$ cat src/rtl/vga_pkg.sv
// Shared VGA pipeline constants and the update-scheduler state encoding.
// Both the timing generator and the scheduler import this package.
package vga_pkg;

    localparam int VGA_VER_ACTIVE = 600;
    localparam int VGA_VER_TOTAL  = 628;
    localparam int FRAME_CNT_W    = 16;

    typedef enum logic [1:0] {
        S_IDLE,
        S_ARB,
        S_GRANT,
        S_CLOSED
    } sched_state_t;

endpackage

$ cat src/rtl/rr_arbiter.sv
// Combinational round-robin pick: the first asserted request at or after ptr,
// wrapping from the top index back to 0. Output is one-hot, or zero when nothing is pending.
module rr_arbiter #(
    parameter int N_REQ = 4,
    parameter int PW    = $clog2(N_REQ)
) (
    input  logic [N_REQ-1:0] req,
    input  logic [PW-1:0]    ptr,
    output logic [N_REQ-1:0] pick,
    output logic             valid
);

    // The first pass covers indices ptr..N_REQ-1; the second pass covers the wrapped part.
    always_comb begin
        // NOTE: defaults first, so every path assigns every output and no latch is inferred.
        pick  = '0;
        valid = 1'b0;
        for (int j = 0; j < N_REQ; j++) begin
            if (!valid && req[j] && (j >= int'(ptr))) begin
                pick[j] = 1'b1;
                valid   = 1'b1;
            end
        end
        for (int j = 0; j < N_REQ; j++) begin
            if (!valid && req[j]) begin
                pick[j] = 1'b1;
                valid   = 1'b1;
            end
        end
    end

endmodule

$ cat src/rtl/vga_update_sched.sv
// Grants exclusive, vblank-only access to shared frame/config state, round-robin
// among requesters. A grant ends early on timeout or when the pre-active guard band begins.
module vga_update_sched
    import vga_pkg::*;
#(
    parameter int N_REQ       = 4,
    parameter int VER_ACTIVE  = VGA_VER_ACTIVE,
    parameter int VER_TOTAL   = VGA_VER_TOTAL,
    parameter int GUARD_LINES = 2,
    parameter int TIMEOUT     = 4096
) (
    input  logic                   clk,
    input  logic                   rst_n,
    input  logic [10:0]            vcount,
    input  logic                   vblnk,
    input  logic [N_REQ-1:0]       req,
    input  logic [N_REQ-1:0]       done,
    output logic [N_REQ-1:0]       gnt,
    output logic                   abort,
    output logic                   busy,
    output logic [FRAME_CNT_W-1:0] frame_cnt,
    output logic                   timeout_err,
    output logic [N_REQ-1:0]       starved
);

    localparam int             PW         = $clog2(N_REQ);
    localparam int             TW         = $clog2(TIMEOUT);
    localparam logic [10:0]    CLOSE_LINE = 11'(VER_TOTAL - GUARD_LINES);
    localparam logic [TW-1:0]  TIMER_LAST = TW'(TIMEOUT - 1);
    localparam logic [PW-1:0]  PTR_LAST   = PW'(N_REQ - 1);

    if (N_REQ < 2 || N_REQ > 8 || TIMEOUT < 2 ||
        VER_ACTIVE + GUARD_LINES >= VER_TOTAL) begin : g_bad_params
        $error("vga_update_sched: inconsistent parameters");
    end

    sched_state_t     state, state_n;
    logic             vblnk_q;
    logic [PW-1:0]    ptr, ptr_n, gnt_idx, ptr_inc;
    logic [TW-1:0]    timer, timer_n;
    logic [N_REQ-1:0] gnt_n, starved_n, pick;
    logic             abort_n, toerr_n, pick_valid;
    logic             vb_rise, win_open, finished, timed_out;

    assign vb_rise   = vblnk & ~vblnk_q;
    assign win_open  = vblnk & (vcount < CLOSE_LINE);
    assign busy      = |gnt;
    // A done pulse or a dropped request from the holder is a clean finish; it outranks any abort cause.
    assign finished  = |(done & gnt) | ~|(req & gnt);
    assign timed_out = (timer == TIMER_LAST);

    rr_arbiter #(.N_REQ(N_REQ), .PW(PW)) u_arb (
        .req   (req),
        .ptr   (ptr),
        .pick  (pick),
        .valid (pick_valid)
    );

    always_comb begin
        gnt_idx = '0;
        for (int i = 0; i < N_REQ; i++) begin
            if (gnt[i]) gnt_idx = PW'(i);
        end
        ptr_inc = (gnt_idx == PTR_LAST) ? '0 : gnt_idx + 1'b1;
    end

    always_comb begin
        state_n   = state;
        gnt_n     = gnt;
        abort_n   = 1'b0;
        ptr_n     = ptr;
        timer_n   = timer;
        toerr_n   = timeout_err;
        starved_n = starved;
        unique case (state)
            S_IDLE: begin
                if (vb_rise) state_n = S_ARB;
            end
            S_ARB: begin
                if (!vblnk) begin
                    state_n = S_IDLE;
                end else if (!win_open) begin
                    state_n   = S_CLOSED;
                    starved_n = starved | req;
                end else if (pick_valid) begin
                    gnt_n   = pick;
                    timer_n = '0;
                    state_n = S_GRANT;
                end
            end
            S_GRANT: begin
                if (finished || timed_out || !win_open) begin
                    gnt_n   = '0;
                    ptr_n   = ptr_inc;
                    abort_n = ~finished;
                    toerr_n = timeout_err | (timed_out & ~finished);
                    state_n = vblnk ? S_ARB : S_IDLE;
                end else if (timer != TIMER_LAST) begin
                    timer_n = timer + 1'b1;
                end
            end
            S_CLOSED: begin
                if (!vblnk) state_n = S_IDLE;
            end
            default: state_n = S_IDLE;
        endcase
    end

    // NOTE: sequential state uses non-blocking assignments so every register samples pre-edge values.
    always_ff @(posedge clk or negedge rst_n) begin
        if (!rst_n) begin
            state       <= S_IDLE;
            vblnk_q     <= 1'b0;
            ptr         <= '0;
            timer       <= '0;
            gnt         <= '0;
            abort       <= 1'b0;
            timeout_err <= 1'b0;
            starved     <= '0;
            frame_cnt   <= '0;
        end else begin
            state       <= state_n;
            vblnk_q     <= vblnk;
            ptr         <= ptr_n;
            timer       <= timer_n;
            gnt         <= gnt_n;
            abort       <= abort_n;
            timeout_err <= toerr_n;
            starved     <= starved_n;
            if (vb_rise) frame_cnt <= frame_cnt + 1'b1;
        end
    end

endmodule

$ cat config.mk
export PLATFORM = ihp-sg13g2
export DESIGN_NAME = vga_update_sched
export DESIGN_NICKNAME = d
export VERILOG_FILES = /design/src/rtl/vga_pkg.sv /design/src/rtl/rr_arbiter.sv /design/src/rtl/vga_update_sched.sv
export SDC_FILE = /design/constraint.sdc
export NUM_CORES = 1
export LEC_CHECK = 0
export ABC_AREA = 0
export BUFFER_PORTS_ARGS = -buffer_cell sg13g2_buf_2
export CORE_ASPECT_RATIO = 1.5
export CORE_MARGIN = 20
export CORE_UTILIZATION = 51
export CTS_BUF_LIST = sg13g2_buf_8
export DETAILED_ROUTE_END_ITERATION = 8
export GPL_TIMING_DRIVEN = 1
export PLACE_DENSITY = 0.9
export SETUP_SLACK_MARGIN = 0.15
export SKIP_LAST_GASP = 1
export SYNTH_ARGS = -nofsm -noshare
export SYNTH_HDL_FRONTEND = slang
export SYNTH_SLANG_ARGS = --single-unit
$ cat constraint.sdc
create_clock -name clk -period 1.25 [get_ports clk]
set_clock_uncertainty 0.05 [all_clocks]
set_input_delay 0.1875 -clock clk [delete_from_list [all_inputs] [get_ports clk]]
set_output_delay 0.1875 -clock clk [all_outputs]
set_load 0.02 [all_outputs]
$ cat ihp-sg13g2_excerpts/config.mk
# Excerpt of ihp-sg13g2/config.mk
# The design's config.mk overrides what is set with ?=.
export DONT_USE_CELLS += \
sg13g2_lgcp_1 \
sg13g2_sighold \
sg13g2_slgcp_1 \
sg13g2_dfrbp_2
export IO_PLACER_V ?= Metal2
export IO_PLACER_H ?= Metal3
export CORE_MARGIN ?= 17.5
export PLACE_DENSITY ?= 0.65
export MIN_ROUTING_LAYER    ?= Metal2
export MAX_ROUTING_LAYER    ?= Metal5
$ cat ihp-sg13g2_excerpts/tech.lef
# Excerpt of ihp-sg13g2/lef/sg13g2_tech.lef
LAYER Metal1
  TYPE ROUTING ;
  DIRECTION HORIZONTAL ;
  PITCH 0.42 ;
  WIDTH 0.16 ;
END Metal1
LAYER Metal2
  TYPE ROUTING ;
  DIRECTION VERTICAL ;
  PITCH 0.48 ;
  WIDTH 0.20 ;
END Metal2
LAYER Metal3
  TYPE ROUTING ;
  DIRECTION HORIZONTAL ;
  PITCH 0.42 ;
  WIDTH 0.20 ;
END Metal3
LAYER Metal4
  TYPE ROUTING ;
  DIRECTION VERTICAL ;
  PITCH 0.48 ;
  WIDTH 0.20 ;
END Metal4
LAYER Metal5
  TYPE ROUTING ;
  DIRECTION HORIZONTAL ;
  PITCH 0.42 ;
  WIDTH 0.20 ;
END Metal5
# Excerpt of ihp-sg13g2/lef/sg13g2_stdcell.lef
SITE CoreSite
  CLASS CORE ;
  SIZE 0.48 BY 3.78 ;
END CoreSite
$ cat ihp-sg13g2_excerpts/setRC.tcl
# Excerpt of ihp-sg13g2/setRC.tcl
# kohm/um and pF/um, for estimates until the routed wires are extracted.
set_layer_rc -layer Metal2 -resistance 2.53519E-03 -capacitance 1.69121E-04
set_layer_rc -layer Metal3 -resistance 1.54329E-03 -capacitance 1.82832E-04
set_layer_rc -layer Metal4 -resistance 6.31424E-04 -capacitance 1.66454E-04
set_layer_rc -layer Metal5 -resistance 6.84051E-04 -capacitance 8.57431E-05
set_wire_rc -signal -resistance 2.07259E-03 -capacitance 1.73072E-04
set_wire_rc -clock -resistance 2.48603E-03 -capacitance 1.44812E-04
$ cat ihp-sg13g2_excerpts/cells.lib
/* Parts of the Liberty data used for synthesis and timing (excerpt, values as in the source). It
   holds, for a selection of cell families, the type with the most total area after synthesis of the
   first run. Some cells of the worst setup path after synthesis of the first run are included. Some
   of that path's arcs have their delay table, in full. Other cells, attributes and tables are
   omitted. */
/* ihp-sg13g2/lib/sg13g2_stdcell_typ_1p20V_25C.lib */
library (sg13g2_stdcell_typ_1p20V_25C) {
  delay_model : table_lookup;
  capacitive_load_unit (1,pf);
  leakage_power_unit : "1pW";
  time_unit : "1ns";
  voltage_unit : "1V";
  nom_temperature : 25;
  nom_voltage : 1.2;
  operating_conditions (sg13g2_stdcell_typ_1p20V_25C) {
    process : 1;
    temperature : 25;
    voltage : 1.2;
  }
  lu_table_template (TIMING_DELAY_7x7ds1) {
    variable_1 : input_net_transition;
    variable_2 : total_output_net_capacitance;
  }
  cell (sg13g2_dfrbpq_1) {
    area : 48.9888;
    cell_leakage_power : 510.516;
    pin (Q) {
      direction : "output";
      function : "IQ";
    }
    pin (CLK) {
      direction : "input";
      capacitance : 0.00276968;
    }
    pin (D) {
      direction : "input";
      capacitance : 0.00141962;
    }
    pin (RESET_B) {
      direction : "input";
      capacitance : 0.00508666;
    }
    ff (IQ,IQN) {
      clear : "RESET_B'";
      clocked_on : "CLK";
      next_state : "D";
    }
  }
  cell (sg13g2_mux2_2) {
    area : 19.9584;
    pin (X) {
      direction : "output";
      function : "(!S*A0)+(S*A1)";
      timing () {
        related_pin : "A0";
        timing_sense : positive_unate;
        timing_type : combinational;
        cell_fall (TIMING_DELAY_7x7ds1) {
          index_1 ("0.0186, 0.0966, 0.174, 0.3294, 0.6408, 1.263, 2.5074");
          index_2 ("0.001, 0.0468, 0.078, 0.1296, 0.216, 0.36, 0.6");
          values ( \
            "0.117344, 0.205617, 0.244768, 0.304757, 0.401746, 0.561746, 0.827735", \
            "0.150593, 0.239095, 0.278648, 0.338579, 0.435648, 0.595608, 0.862106", \
            "0.178231, 0.268842, 0.30834, 0.368692, 0.465879, 0.625767, 0.892101", \
            "0.221289, 0.316626, 0.357023, 0.417799, 0.515155, 0.675228, 0.941223", \
            "0.284356, 0.389728, 0.431096, 0.492923, 0.590769, 0.751275, 1.01732", \
            "0.367454, 0.490931, 0.535836, 0.59984, 0.696788, 0.857342, 1.12393", \
            "0.484498, 0.627835, 0.678827, 0.747027, 0.847704, 1.00781, 1.27385" \
          );
        }
      }
    }
    pin (A0) {
      direction : "input";
      capacitance : 0.00277208;
    }
    pin (A1) {
      direction : "input";
      capacitance : 0.00287527;
    }
    pin (S) {
      direction : "input";
      capacitance : 0.00504218;
    }
  }
  cell (sg13g2_nand3_1) {
    area : 9.072;
    cell_leakage_power : 87.1848;
    pin (Y) {
      direction : "output";
      function : "!(A*B*C)";
    }
    pin (A) {
      direction : "input";
      capacitance : 0.00287977;
    }
    pin (B) {
      direction : "input";
      capacitance : 0.00300949;
    }
    pin (C) {
      direction : "input";
      capacitance : 0.00297917;
    }
  }
  cell (sg13g2_nand4_1) {
    area : 10.8864;
    pin (Y) {
      direction : "output";
      function : "!(A*B*C*D)";
      timing () {
        related_pin : "B";
        timing_sense : negative_unate;
        timing_type : combinational;
        cell_fall (TIMING_DELAY_7x7ds1) {
          index_1 ("0.0186, 0.0966, 0.174, 0.3294, 0.6408, 1.263, 2.5074");
          index_2 ("0.001, 0.0234, 0.039, 0.0648, 0.108, 0.18, 0.3");
          values ( \
            "0.0712232, 0.249198, 0.371532, 0.573904, 0.912287, 1.4768, 2.41725", \
            "0.0971045, 0.281225, 0.404159, 0.607289, 0.945852, 1.51009, 2.45048", \
            "0.115536, 0.311595, 0.435433, 0.638403, 0.97753, 1.54208, 2.48256", \
            "0.142168, 0.366828, 0.495835, 0.701153, 1.0408, 1.60588, 2.54714", \
            "0.179651, 0.458491, 0.602686, 0.821321, 1.16821, 1.73442, 2.67545", \
            "0.235331, 0.597597, 0.774187, 1.02576, 1.4034, 1.98936, 2.93715", \
            "0.322433, 0.80121, 1.02814, 1.34115, 1.78887, 2.44142, 3.4374" \
          );
        }
      }
    }
    pin (A) {
      direction : "input";
      capacitance : 0.00287103;
    }
    pin (B) {
      direction : "input";
      capacitance : 0.00301034;
    }
    pin (C) {
      direction : "input";
      capacitance : 0.00302907;
    }
    pin (D) {
      direction : "input";
      capacitance : 0.00299934;
    }
  }
  cell (sg13g2_o21ai_1) {
    area : 9.072;
    cell_leakage_power : 126.64;
    pin (Y) {
      direction : "output";
      function : "!((A1+A2)*B1)";
      timing () {
        related_pin : "A2";
        timing_sense : negative_unate;
        timing_type : combinational;
        cell_rise (TIMING_DELAY_7x7ds1) {
          index_1 ("0.0186, 0.0966, 0.174, 0.3294, 0.6408, 1.263, 2.5074");
          index_2 ("0.001, 0.0234, 0.039, 0.0648, 0.108, 0.18, 0.3");
          values ( \
            "0.0584838, 0.216364, 0.323736, 0.501108, 0.797254, 1.29094, 2.11355", \
            "0.0878974, 0.251992, 0.359716, 0.537206, 0.834034, 1.32767, 2.1505", \
            "0.108542, 0.286795, 0.394957, 0.572486, 0.869307, 1.3633, 2.186", \
            "0.138326, 0.351492, 0.466028, 0.646014, 0.942668, 1.43697, 2.25916", \
            "0.182284, 0.454787, 0.590403, 0.787454, 1.09313, 1.58775, 2.4096", \
            "0.246029, 0.602823, 0.773941, 1.01491, 1.36082, 1.8818, 2.7062", \
            "0.341258, 0.812032, 1.03885, 1.34698, 1.78162, 2.39048, 3.28783" \
          );
        }
      }
    }
    pin (A1) {
      direction : "input";
      capacitance : 0.00337155;
    }
    pin (A2) {
      direction : "input";
      capacitance : 0.0033406;
    }
    pin (B1) {
      direction : "input";
      capacitance : 0.00320963;
    }
  }
  cell (sg13g2_xnor2_1) {
    area : 14.5152;
    cell_leakage_power : 194.767;
    pin (Y) {
      direction : "output";
      function : "!(A^B)";
    }
    pin (A) {
      direction : "input";
      capacitance : 0.00562179;
    }
    pin (B) {
      direction : "input";
      capacitance : 0.00508831;
    }
  }
}
# --- After elaboration in Yosys (flattened, before gate mapping) ---
# Cells that the tools add are included.
totals:
  input_bits: 22
  output_inout_bits: 27
  wordCells: 113
  regBits: 43
classes:
  n_mux: 40
  bitwise_logic: 11
  n_addsub: 3
  n_reduce_logical: 31
  n_lt_le_gt_ge: 4
  eq_ne: 15
ops:
  columns: ["op", "count"]
  rows:
  - ["$mux W12", 5]
  - ["$pmux W12 S2", 1]
  - ["$mux W1", 19]
  - ["$mux W2", 9]
  - ["$add A16 B1 Y16 const B", 1]
  - ["$mux W4", 4]
  - ["$ne A2 B2 Y1 const B", 8]
  - ["$add A12 B1 Y12 const B", 1]
  - ["$eq A12 B12 Y1 const B", 1]
  - ["$ne A12 B12 Y1 const B", 1]
  - ["$reduce_or A4 Y1", 3]
  - ["$lt A11 B10 Y1 const B", 1]
  - ["$logic_and A1 B1 Y1", 10]
  - ["$logic_not A1 Y1", 9]
  - ["$and A4 B4 Y4", 2]
  - ["$pmux W2 S4", 1]
  - ["$pmux W4 S2", 1]
  - ["$eq A2 B2 Y1 const B", 3]
  - ["$reduce_and A6 Y1", 1]
  - ["$reduce_and A5 Y1", 1]
  - ["$ge A1 B2 Y1 const A", 2]
  - ["$ne A4 B4 Y1 const B", 1]
  - ["$or A4 B4 Y4", 1]
  - ["$reduce_and A4 Y1", 1]
  - ["11 further kinds", 17]

# --- Logic depth before layout (Yosys ltp) ---
# Gate-level depths: netlist of the first run.
depth:
  depth_word: 30
  depth_mapped: 6
  depth_no_buf: 5

# --- Cells and area by module ---
# Synthesis of the first run repeated with hierarchy kept, for this count alone.
hier_totals:
  hier_cells: 238
  area_unflattened_um2: 4073.0
by_module_without_submodules:
  columns: ["module", "area_per_inst_um2", "seq_area_each_um2", "instances", "cells_each"]
  rows:
  - ["vga_update_sched", 3864.3, 2106.5, 1, 214]
  - ["rr_arbiter", 208.7, 0.0, 1, 24]

# --- Worst setup path after synthesis of the first run ---
# OpenSTA, ideal clock, no wires.
synth_timing:
  kind: "input to register"
  start: "input port vcount[2]"
  end: "register gnt[0]"
  n_path_buf: 0
  stages: 5
  path_slack_ns: 0.034
  required_time_ns: 1.072
  setup_time_ns: 0.128
  arrival_time_ns: 1.038
  path_cell_list: "or3_1 > a221oi_1 > nand4_1 > mux2_2 > o21ai_1"
synth_between:
  elab_chain_len: 6
  elab_cells_between_ends: 7
  classes_between: "order compare: 1; eq/ne: 2; bitwise: 1; reduce/logical: 3"
synth_rtl:
  columns: ["item", "line", "source"]
  rows:
  - ["start: declaration", "vga_update_sched.sv:14", "input logic [10:0] vcount,"]
  - ["$lt A11 B10 Y1 (*)", "vga_update_sched.sv:46", "assign win_open = vblnk & (vcount < CLOSE_LINE);"]
  - ["$and A1 B1 Y1 (*)", "vga_update_sched.sv:46", null]
  - ["$logic_not A1 Y1", "vga_update_sched.sv:92", "if (finished || timed_out || !win_open) begin"]
  - ["$logic_or A1 B1 Y1", "vga_update_sched.sv:92", null]
  - ["$ne A2 B2 Y1 (no source line)", null, null]
  - ["$reduce_and A5 Y1 (no source line) (*)", null, null]
  - ["end signal: assignment", "vga_update_sched.sv:126", "gnt <= gnt_n;"]
  - ["end: declaration", "vga_update_sched.sv:18", "output logic [N_REQ-1:0] gnt,"]
# Every way passes the cells marked *; elsewhere a longest branch is shown, timed or not.
# A chain may end at the register's enable or synchronous reset.

# --- Worst setup path after layout of the first run ---
layout_timing:
  start: "register timer[8]"
  end: "register timer[11]"
layout_between:
  elab_chain_len: 5
  elab_cells_between_ends: 11
  classes_between: "add/sub: 1; eq/ne: 4; mux: 3; reduce/logical: 3"
layout_rtl:
  columns: ["item", "line", "source"]
  rows:
  - ["start: declaration", "vga_update_sched.sv:40", "logic [TW-1:0] timer, timer_n;"]
  - ["start signal: assignment", "vga_update_sched.sv:125", "timer <= timer_n;"]
  - ["parallel branches: the longest is 5 deep, another holds $add A12 B1 Y12", null, null]
# Several ways; the timed one is not identified. The select of a mux whose other input is x is not followed.

# --- The excerpt's cells in the synthesized netlist of the first run ---
synth_cells_by_type:
  columns: ["lib_cell", "count", "total_area_um2"]
  rows:
  - ["dfrbpq_1", 43, 2106.5]
  - ["o21ai_1", 20, 181.4]
  - ["xnor2_1", 12, 174.2]
  - ["nand3_1", 17, 154.2]
  - ["nand4_1", 10, 108.9]
  - ["mux2_2", 1, 20.0]
  - ["types not in the excerpt (23)", 137, 1284.1]
  - ["total", 240, 4029.3]

# --- Slew, load and delay along the worst setup path after synthesis of the first run ---
# OpenSTA, ideal clock, no wires.
synth_launch:
  kind: "input to register"
  input_arrival_ns: 0.1875
synth_arcs:
  columns: ["lib_cell", "pins", "edges", "input_slew_ns", "fanout", "load_pF", "cell_delay_ns"]
  rows:
  - ["or3_1", "A -> X", "fall -> fall", 0.0000, 2, 0.0059, 0.1429]
  - ["a221oi_1", "A2 -> Y", "fall -> rise", 0.0428, 3, 0.0082, 0.1926]
  - ["nand4_1", "B -> Y", "rise -> fall", 0.1711, 5, 0.0143, 0.2312]
  - ["mux2_2", "A0 -> X", "fall -> fall", 0.2006, 4, 0.0126, 0.2088]
  - ["o21ai_1", "A2 -> Y", "fall -> rise", 0.0560, 1, 0.0014, 0.0755]
synth_path_end:
  arrival_time_ns: 1.0385
  required_time_ns: 1.0723
  path_slack_ns: 0.0338

==> results of run 1 <==
-- cell families after synthesis --
logic type,Yosys count,share of synthesized area
flip-flops,43,0.523
buffers and inverters,27,0.0401
AO/OA/AOI/OAI,55,0.141
XOR/XNOR,16,0.0576
AND/OR/NAND/NOR,96,0.224
multiplexers,3,0.0140
-- worst max-delay path, cell delays in order (launching register included) --
cell	delay (ps)
dfrbpq_2	190
nand4_1	150
or4_1	310
nand4_1	80
buf_2	90
buf_2	70
nor3_1	40
nand3b_1	120
-- sequential cells by signal, indices dropped and copies added, names as in the netlist --
name / count
abort: 1
frame_cnt: 16
gnt: 4
ptr: 2
starved: 4
state: 2
timeout_err: 1
timer: 12
vblnk_q: 1
-- final timing paths --
check,startpoint,end,slack (ps),cells past startpoint
max,timer[8]$_DFFE_PN0P_,timer[11]$_DFFE_PN0P_,20,7
max in group asynchronous,rst_n,frame_cnt[4]$_DFFE_PN0P_,530,3
max reg2reg,timer[8]$_DFFE_PN0P_,timer[11]$_DFFE_PN0P_,20,7
min in group asynchronous,rst_n,starved[1]$_DFFE_PN0P_,230,1
min reg2reg,frame_cnt[15]$_DFFE_PN0P_,frame_cnt[15]$_DFFE_PN0P_,220,1
min,vblnk,vblnk_q$_DFF_PN0_,180,2
-- cell usage in the layout (no fill, tap or decap) --
master and instances:
a21o_1 6, a21oi_1 12, a221oi_1 5, a22oi_1 12, and2_1 5, and3_1 3
and3_2 2, and4_1 2, and4_2 1, buf_1 55, buf_2 56, buf_4 4
buf_8 11, dfrbpq_1 33, dfrbpq_2 10, inv_1 26, mux2_1 2, mux2_2 1
nand2_1 11, nand2_2 5, nand2b_1 4, nand3_1 17, nand3b_1 2, nand4_1 10
nor2_1 10, nor2_2 3, nor2b_1 3, nor3_1 5, nor3_2 6, nor4_1 1
nor4_2 1, o21ai_1 20, or2_1 1, or3_1 2, or4_1 2, xnor2_1 12
xor2_1 4
-- area by class of cell --
class	count	area share
repair buffers	117	0.190
inverters	21	0.0214
multi-input cells	170	0.346
flip-flops and latches	43	0.398
clock buffers	9	0.0398
clock inverters	5	0.00510
-- synth_stat cells (all sizes together) (4+ instances only) --
master / instances
nand3: 17
nand2: 16
a22oi: 12
nor3: 11
a21oi: 12
inv: 21
xnor2: 12
nand4: 10
a221oi: 5
dfrbpq: 43
and3: 5
nor2: 13
nand2b: 4
a21o: 6
and2: 5
xor2: 4
buf: 6
o21ai: 20
-- per-layer routing --
metal	routed length [um]	global-route usage
Metal5	38	0
Metal4	610	0.00321
Metal3	3090	0.0835
Metal2	5240	0.233
-- power groups by stage --
stage	Sequential (mW)	Clock, mW	Combinational, mW
finish	2.35	0.894	0.772
global route	2.37	0.954	0.841
CTS	2.35	0.904	0.725
detailed placement	2.36	0	0.704
global placement	2.35	0	0.677
floorplan	2.40	0	0.337
-- repair_timing --
item | 4_1_cts | 5_1_grt
endpoints found under the hold margin | 0 | 0
resized for setup | 10 | 12
endpoints found under the setup margin | 22 | 29
setup buffers | 9 | 12
pin swaps | 12 | 18
==> results_dict.tcl, run 1 <==
set metrics [dict create \
    placed_area_mm2 0.00487 \
    core_mm2 0.00762 \
    ir_worst_vdd_mv 6.17 \
    setup_viol 0 \
    required_ps 1240 \
    initial_core_util 0.529 \
    syn-cell-area_mm2 0.00403 \
    multi_input_area_mm2 0.00184 \
    p_sw_frac 0.233 \
    critPathArrivalTime_ps 1220 \
    grt_pass1_vias 2094 \
    drv_fanout 0 \
    synthToLayoutAreaGrowth_pct 32.4 \
    worst_slack_ps 21.0 \
    io-pin-count 49 \
    max-slew-margin-rel 0.908 \
    hold_buffers 0 \
    gr-usage-all-layers 0.0747 \
    final-instance-count-excl-fill 365 \
    gp_congestion 0.471 \
    dr_total_vias 2288 \
    clock_tree.buffer_depth 2 \
    post_drt_wl_per_cell_um 24.6 \
    grt_pass1_wl_um 13400 \
    final-seq-area_mm2 0.00212 \
    htreeDepth 3 \
    yosysUniqueCellTypes 29 \
    ant_nets 0 \
    nFillCells 332 \
    cp-start-kind "flip-flop" \
    netlist_instances 240 \
    clockRootBuffer "buf_8" \
    fmax_mhz 814 \
    drv_cap 0 \
    fp-row-count 28 \
    syn_avg_cell_area_um2 16.8 \
    drt-pass1-iter-count 4 \
    path_class "flip-flop to flip-flop" \
    synth-main-ff-cell "dfrbpq_1" \
    antenna_cells 0 \
    die_w_um 113 \
    tapCellCount 0 \
    drt_iter0_markers 126 \
    die-area_mm2 0.0168 \
    holdCritPathClass "primary input to flip-flop" \
    numPortBuffers 47 \
    final_nets 384 \
    final.min_clock_period_ps 1230 \
    ys_top_cells_by_area "dfrbpq_1 (52%), o21ai_1 (4.5%), xnor2_1 (4.3%)" \
    numCtsBuffers 9 \
    synth_seq_area_share 0.523 \
    clk_pin_slew_ps 30 \
    antenna_found_initial 0 \
    endpoint_kind "flip-flop" \
    syn_nets 262 \
    period_share 0.983 \
    dieHeight_um 149 \
    critPathMaxFanout 5 \
    hold_ws_ps 181 \
    slew_viol_final 0 \
    p_seq_frac 0.585 \
    final_util 0.700 \
    drc 0 \
    power.density_mw_per_mm2 752 \
    overflow 0 \
    drive_gt1_frac 0.274 \
    p_clk_frac 0.223 \
    ys_ff_latch 43 \
    clk_latency_ps 170 \
    status "completed" \
    rsz0062_at_grt "true" \
    cts_sinks 43 \
    yosysWarnings 1 \
    cts_tree "built" \
    wl_um 8980 \
    netlist.area_leader.share 0.523 \
    fin_setup_tns_ps 0 \
    p_switching_mw 0.935 \
    pre_cts_ws_ps -123 \
    grt_max_degree 9 \
    hold_violations 0 \
    fin_area_mm2 0.00533 \
    hpwlAfterDp_um 6580 \
    place_inst 330 \
    synth_top_area_cell "dfrbpq_1" \
    power_leakage_nw 183 \
    tightest_slew_ps 231 \
    viasPerCell 6.27 \
    p_int_mw 3.08 \
    power_frac_comb 0.192 \
    power.total_mw 4.01 \
]
Power figures use the tool's default switching activity.
==> run 2: changes to the inputs <==
--- a/config.mk
+++ b/config.mk
@@ -9,13 +9,13 @@
 export BUFFER_PORTS_ARGS = -buffer_cell sg13g2_buf_2
 export CORE_ASPECT_RATIO = 1.5
 export CORE_MARGIN = 20
-export CORE_UTILIZATION = 51
-export CTS_BUF_LIST = sg13g2_buf_8
+export CORE_UTILIZATION = 50
 export DETAILED_ROUTE_END_ITERATION = 8
 export GPL_TIMING_DRIVEN = 1
-export PLACE_DENSITY = 0.9
+export PLACE_DENSITY = 0.89
 export SETUP_SLACK_MARGIN = 0.15
 export SKIP_LAST_GASP = 1
 export SYNTH_ARGS = -nofsm -noshare
 export SYNTH_HDL_FRONTEND = slang
 export SYNTH_SLANG_ARGS = --single-unit
+export TNS_END_PERCENT = 10
==> run 2 against run 1 <==
Net effect: worst setup slack about the same; die area is 1.4% higher; count of clock-buffer cells in the layout did not move; first-iteration DRC count up 50%; critical path type unchanged.
==> results_dict.tcl, run 2 (synthesis results as in run 1) <==
set metrics [dict create \
    grt_pass1_wl_um 13300 \
    pre_cts_ws_ps -162 \
    drt_iter0_markers 189 \
    synthToLayoutAreaGrowth_pct 26.8 \
    viasPerCell 6.27 \
    holdCritPathClass "primary input to flip-flop" \
    drc 0 \
    hold_violations 0 \
    wl_um 8590 \
    antenna_cells 0 \
    clk_latency_ps 230 \
    largest_register "frame_cnt" \
    rsz0062_at_grt "true" \
    path_class "flip-flop to flip-flop" \
    overflow 0 \
    critPathArrivalTime_ps 1270 \
    slowest_delay_ps 270 \
    crit_family "simple AND/OR/NAND/NOR gates" \
    largest_register_ffs 16 \
    dieHeight_um 150 \
    top_regs "frame_cnt x16, timer x12" \
    drv_cap 0 \
    cp-start-kind "flip-flop" \
    final_cell_mix "buf_2 (57), buf_1 (47), dfrbpq_1 (36)" \
    grt_max_degree 9 \
    status "completed" \
    die_w_um 113 \
    tapCellCount 0 \
    path_buf_inv 2 \
    rr_worst_depth 7 \
    htreeDepth 3 \
    critPathMaxFanout 4 \
    final_nets 375 \
    cp_slowest_cell "or4_1" \
    gr-usage-all-layers 0.0727 \
    endpoint_kind "flip-flop" \
    ir_worst_vdd_mv 7.89 \
    slew_viol_final 0 \
    place_inst 327 \
    io-pin-count 49 \
    power.density_mw_per_mm2 715 \
    worst_slack_ps 21.0 \
    power_leakage_nw 195 \
    max-slew-margin-rel 0.908 \
    period_share 0.983 \
    numPortBuffers 47 \
    cp_num_cells 7 \
    fp-row-count 28 \
    core_mm2 0.00772 \
    ant_nets 0 \
    cts_sinks 43 \
    rrSetupSlack_ps 20 \
    required_ps 1290 \
    fmax_mhz 814 \
    hold_ws_ps 118 \
    rr_endpoint "timer[2]$_DFFE_PN0P_" \
    grt_pass1_vias 2077 \
    clk_pin_slew_ps 40 \
    gp_congestion 0.464 \
    drv_fanout 0 \
    clockRootBuffer "buf_4" \
    die-area_mm2 0.0170 \
    drt-pass1-iter-count 4 \
    final.min_clock_period_ps 1230 \
    critical_path.cell_chain "nand4_1 -> or4_1 -> buf_4 -> nand4_1 -> buf_2 -> or4_1 -> nand3_1" \
    rr_startpoint "timer[11]$_DFFE_PN0P_" \
    critPathLaunch "timer[11]$_DFFE_PN0P_" \
    final-instance-count-excl-fill 356 \
    post_drt_wl_per_cell_um 24.1 \
    setup_viol 0 \
    dr_total_vias 2233 \
    final_common_cell "buf_2" \
    initial_core_util 0.522 \
    drive_gt1_frac 0.247 \
    worstSetupEndpoint "timer[2]$_DFFE_PN0P_" \
    tightest_slew_ps 231 \
    clock_tree.buffer_depth 2 \
    cts_tree "built" \
    hpwlAfterDp_um 6560 \
    antenna_found_initial 0 \
    numCtsBuffers 9 \
]
==> run 2: changes by cell type in the layout (fill, tap and decap cells not counted), moves of 4 or more <==
cell | before | now
nor3_1 | 5 | 9
buf_4 | 4 | 13
buf_8 | 11 | 0
nor3_2 | 6 | 2
buf_1 | 55 | 47
==> run 2: what timing repair did <==
item                       CTS  global route
hold endpoints to repair     0             0
resized for setup           12             5
setup buffers               10             5
setup endpoints to repair   23            29
hold buffers                 0             0
pin swaps                   12            10
==> run 2: worst register-to-register path, delay by kind of cell, from the launching register on <==
kind / cells / stage delay [ps]
simple gates: 5 / 630
flops: 1 / 200
buf+inv: 2 / 200
==> run 2: worst min path at each step <==
| stage | start | cells past startpoint | endpoint |
|---|---|---|---|
| floorplan | vblnk | 0 | vblnk_q$_DFF_PN0_ |
| global placement | frame_cnt[15]$_DFFE_PN0P_ | 1 | frame_cnt[15]$_DFFE_PN0P_ |
| detailed placement | starved[2]$_DFFE_PN0P_ | 1 | starved[2]$_DFFE_PN0P_ |
| CTS | req[0] | 2 | starved[0]$_DFFE_PN0P_ |
| global route | req[2] | 2 | starved[2]$_DFFE_PN0P_ |
| finish | req[0] | 2 | starved[0]$_DFFE_PN0P_ |
==> run 2: area by class of cell <==
type	count	area, um2
Clock buffer	9	131
Clock inverter	5	27.2
Fill cell	368	2610
Inverter	21	114
Multi-Input combinational cell	170	1800
Sequential cell	43	2120
Timing Repair Buffer	108	916
==> run 2: layer usage <==
metal / vias to the layer above / track usage / routed length [um] / part of all wire
Metal1: 1129 / - / - / -
Metal2: 998 / 0.212 / 4860 / 0.57
Metal3: 106 / 0.0918 / 3160 / 0.37
Metal4: 0 / 0.00316 / 563 / 0.066
Metal5: - / 0 / 0 / 0
==> run 2: report_power, final <==
part	total (mW)	internal (mW)	switching [mW]
logic	0.735	0.316	0.418
clock network	0.589	0.276	0.313
registers	2.33	2.19	0.142
total	3.65	2.78	0.873
==> run 2: per-stage QoR <==
| stage | power [mW] | utilization | TNS (ps) | area [um2] |
|---|---|---|---|---|
| after floorplan | 2.71 | - | 0 | 4040 |
| after global routing | 3.79 | 0.662 | -148 | 5110 |
| after detailed placement | 3.02 | 0.619 | -1950 | 4780 |
| final | 3.65 | 0.662 | 0 | 5110 |
| after CTS | 3.64 | 0.655 | 0 | 5050 |
| after global placement | 2.99 | 0.619 | -1190 | 4780 |
==> run 3: changes to the inputs <==
==> constraint.sdc (replaced) <==
create_clock -name clk -period 1.04 [get_ports clk]
set_clock_uncertainty 0.05 [all_clocks]
set_input_delay 0.156 -clock clk [delete_from_list [all_inputs] [get_ports clk]]
set_output_delay 0.156 -clock clk [all_outputs]
set_load 0.02 [all_outputs]
==> run 3 against run 2 <==
Net effect: the run now ends with setup timing unresolved; via count grew 7.9%; highest routed layer unchanged; global-route usage is 0.67 points higher; first-iteration DRC count rose by 26%; sequential power grew 18%; sequential share of layout area down 2.2 points; combinational power up 43%; count of clock-buffer cells in the layout rose by 2; worst hold slack lost 43 ps; non-clock buffer count increased by 36; fmax fell by 0.86%.
==> results_dict.tcl, run 3 (synthesis results as in run 1) <==
set metrics [dict create \
    drive_gt1_frac 0.213 \
    wl_um 9620 \
    final_cell_mix "buf_1 (85), buf_2 (56), dfrbpq_1 (38)" \
    nFillCells 343 \
    clk_pin_slew_ps 50 \
    largest_register_ffs 16 \
    top_regs "frame_cnt x16, timer x12" \
    post_drt_wl_per_cell_um 24.4 \
    critPathMaxFanout 5 \
    power_leakage_nw 183 \
    hold_violations 0 \
    pre_cts_ws_ps -311 \
    p_sw_frac 0.246 \
    clock_tree.buffer_depth 2 \
    grt_max_degree 9 \
    cts_tree "built" \
    grt_pass1_wl_um 14500 \
    antenna_cells 0 \
    hold_buffers 0 \
    die_w_um 113 \
    gp_congestion 0.468 \
    power_frac_comb 0.230 \
    antenna_found_initial 0 \
    drv_cap 0 \
    io-pin-count 49 \
    fmax_mhz 807 \
    holdCritPathClass "primary input to asynchronous set/reset pin" \
    violations "setup timing" \
    drt_iter0_markers 239 \
    status "complete, but fails checks" \
    dieHeight_um 150 \
    endpoint_kind "flip-flop" \
    tapCellCount 0 \
    numCtsBuffers 9 \
    critical_path.cell_chain "nand4_1 -> or4_1 -> nand2_2 -> buf_1 -> buf_1 -> buf_1 -> o21ai_1 -> nand3_1" \
    tightest_slew_ps 254 \
    critPathArrivalTime_ps 1300 \
    cp-start-kind "flip-flop" \
    path_class "flip-flop to flip-flop" \
    p_int_mw 3.43 \
    largest_register "frame_cnt" \
    p_clk_frac 0.163 \
    ant_nets 0 \
    multi_input_area_mm2 0.00180 \
    clk_latency_ps 230 \
    drt-pass1-iter-count 4 \
    power.density_mw_per_mm2 843 \
    cp_slowest_cell "or4_1" \
    place_inst 369 \
    final-instance-count-excl-fill 394 \
    initial_core_util 0.522 \
    drv_fanout 0 \
    max-slew-margin-rel 0.899 \
    htreeDepth 3 \
    rsz0062_at_grt "true" \
    gr-usage-all-layers 0.0794 \
    hpwlAfterDp_um 7420 \
    final-seq-area_mm2 0.00212 \
    p_switching_mw 1.12 \
    setup_viol 31 \
    worst_slack_ps -200 \
    synthToLayoutAreaGrowth_pct 33.8 \
    ir_worst_vdd_mv 5.51 \
    final.min_clock_period_ps 1240 \
    drc 0 \
    final_nets 411 \
    cts_sinks 43 \
    fp-row-count 28 \
    critPathLaunch "timer[8]$_DFFE_PN0P_" \
    viasPerCell 6.12 \
    numPortBuffers 47 \
    rr_startpoint "timer[8]$_DFFE_PN0P_" \
    p_seq_frac 0.607 \
    die-area_mm2 0.0170 \
    period_share 1.19 \
    final_common_cell "buf_1" \
    dr_total_vias 2410 \
    clockRootBuffer "buf_4" \
    core_mm2 0.00772 \
    hold_ws_ps 75.6 \
    rr_worst_depth 8 \
    slew_viol_final 0 \
    overflow 0 \
    required_ps 1100 \
    slowest_delay_ps 290 \
    grt_pass1_vias 2234 \
    crit_top_cell "buf_1" \
]
==> run 3: cell count changes in the layout (fill, tap and decap cells not counted), sizes merged <==
cell,change
buf,+38
==> run 3: area by class of cell <==
cell class	instances	share of cell area
clock buffers	11	0.0269
clock inverters	5	0.00505
inverters	21	0.0212
multi-input cells	170	0.333
flip-flops and latches	43	0.392
repair buffers	144	0.221
==> run 3: metal layers <==
| metal | up-vias | track usage | wire length, um |
|---|---|---|---|
| Metal2 | 1059 | 0.238 | 5180 |
| Metal1 | 1205 | - | - |
| Metal3 | 146 | 0.0940 | 3420 |
| Metal4 | 0 | 0.00460 | 1020 |
| Metal5 | - | 0 | 0 |
==> run 3: timing repair <==
item                       CTS  global route
pin swaps                    5             8
setup buffers                3             6
resized for setup            4            10
setup endpoints to repair   41            48
hold endpoints to repair     0             0
==> run 3: stage by stage <==
stage	utilization	total power [mW]	cell area (um2)	setup TNS (ps)
after floorplan	-	3.27	4060	-1940
after global placement	0.663	3.70	5120	-4430
after detailed placement	0.663	3.76	5120	-5830
after CTS	0.690	4.50	5330	-2720
after global routing	0.698	4.74	5390	-5900
final	0.698	4.55	5390	-3470
==> run 3: path summary, 6_finish.rpt <==
kind | endpoint | slack [ps]
min in group clk | vblnk_q$_DFF_PN0_ | 80
min reg2reg | starved[2]$_DFFE_PN0P_ | 240
min | gnt[2]$_DFFE_PN0P_ | 80
max reg2reg | timer[2]$_DFFE_PN0P_ | -200
max in group asynchronous | timeout_err$_DFFE_PN0P_ | 520
max | timer[2]$_DFFE_PN0P_ | -200
==> run 3: critical path: cells and delay by family (launching register included) <==
family / cells / cell delay, ps
AOI/OAI and AO/OA: 1 / 80
buffers and inverters: 3 / 230
DFF: 1 / 200
and+or+nand+nor: 4 / 570
==> run 3: power groups by stage <==
stage | logic [mW] | registers [mW] | clock network [mW]
5_1_grt | 1.15 | 2.78 | 0.818
6_report | 1.05 | 2.76 | 0.741
4_1_cts | 1.01 | 2.75 | 0.747
3_3_place_gp | 0.943 | 2.76 | 0
2_1_floorplan | 0.379 | 2.89 | 0
3_5_place_dp | 0.988 | 2.77 | 0
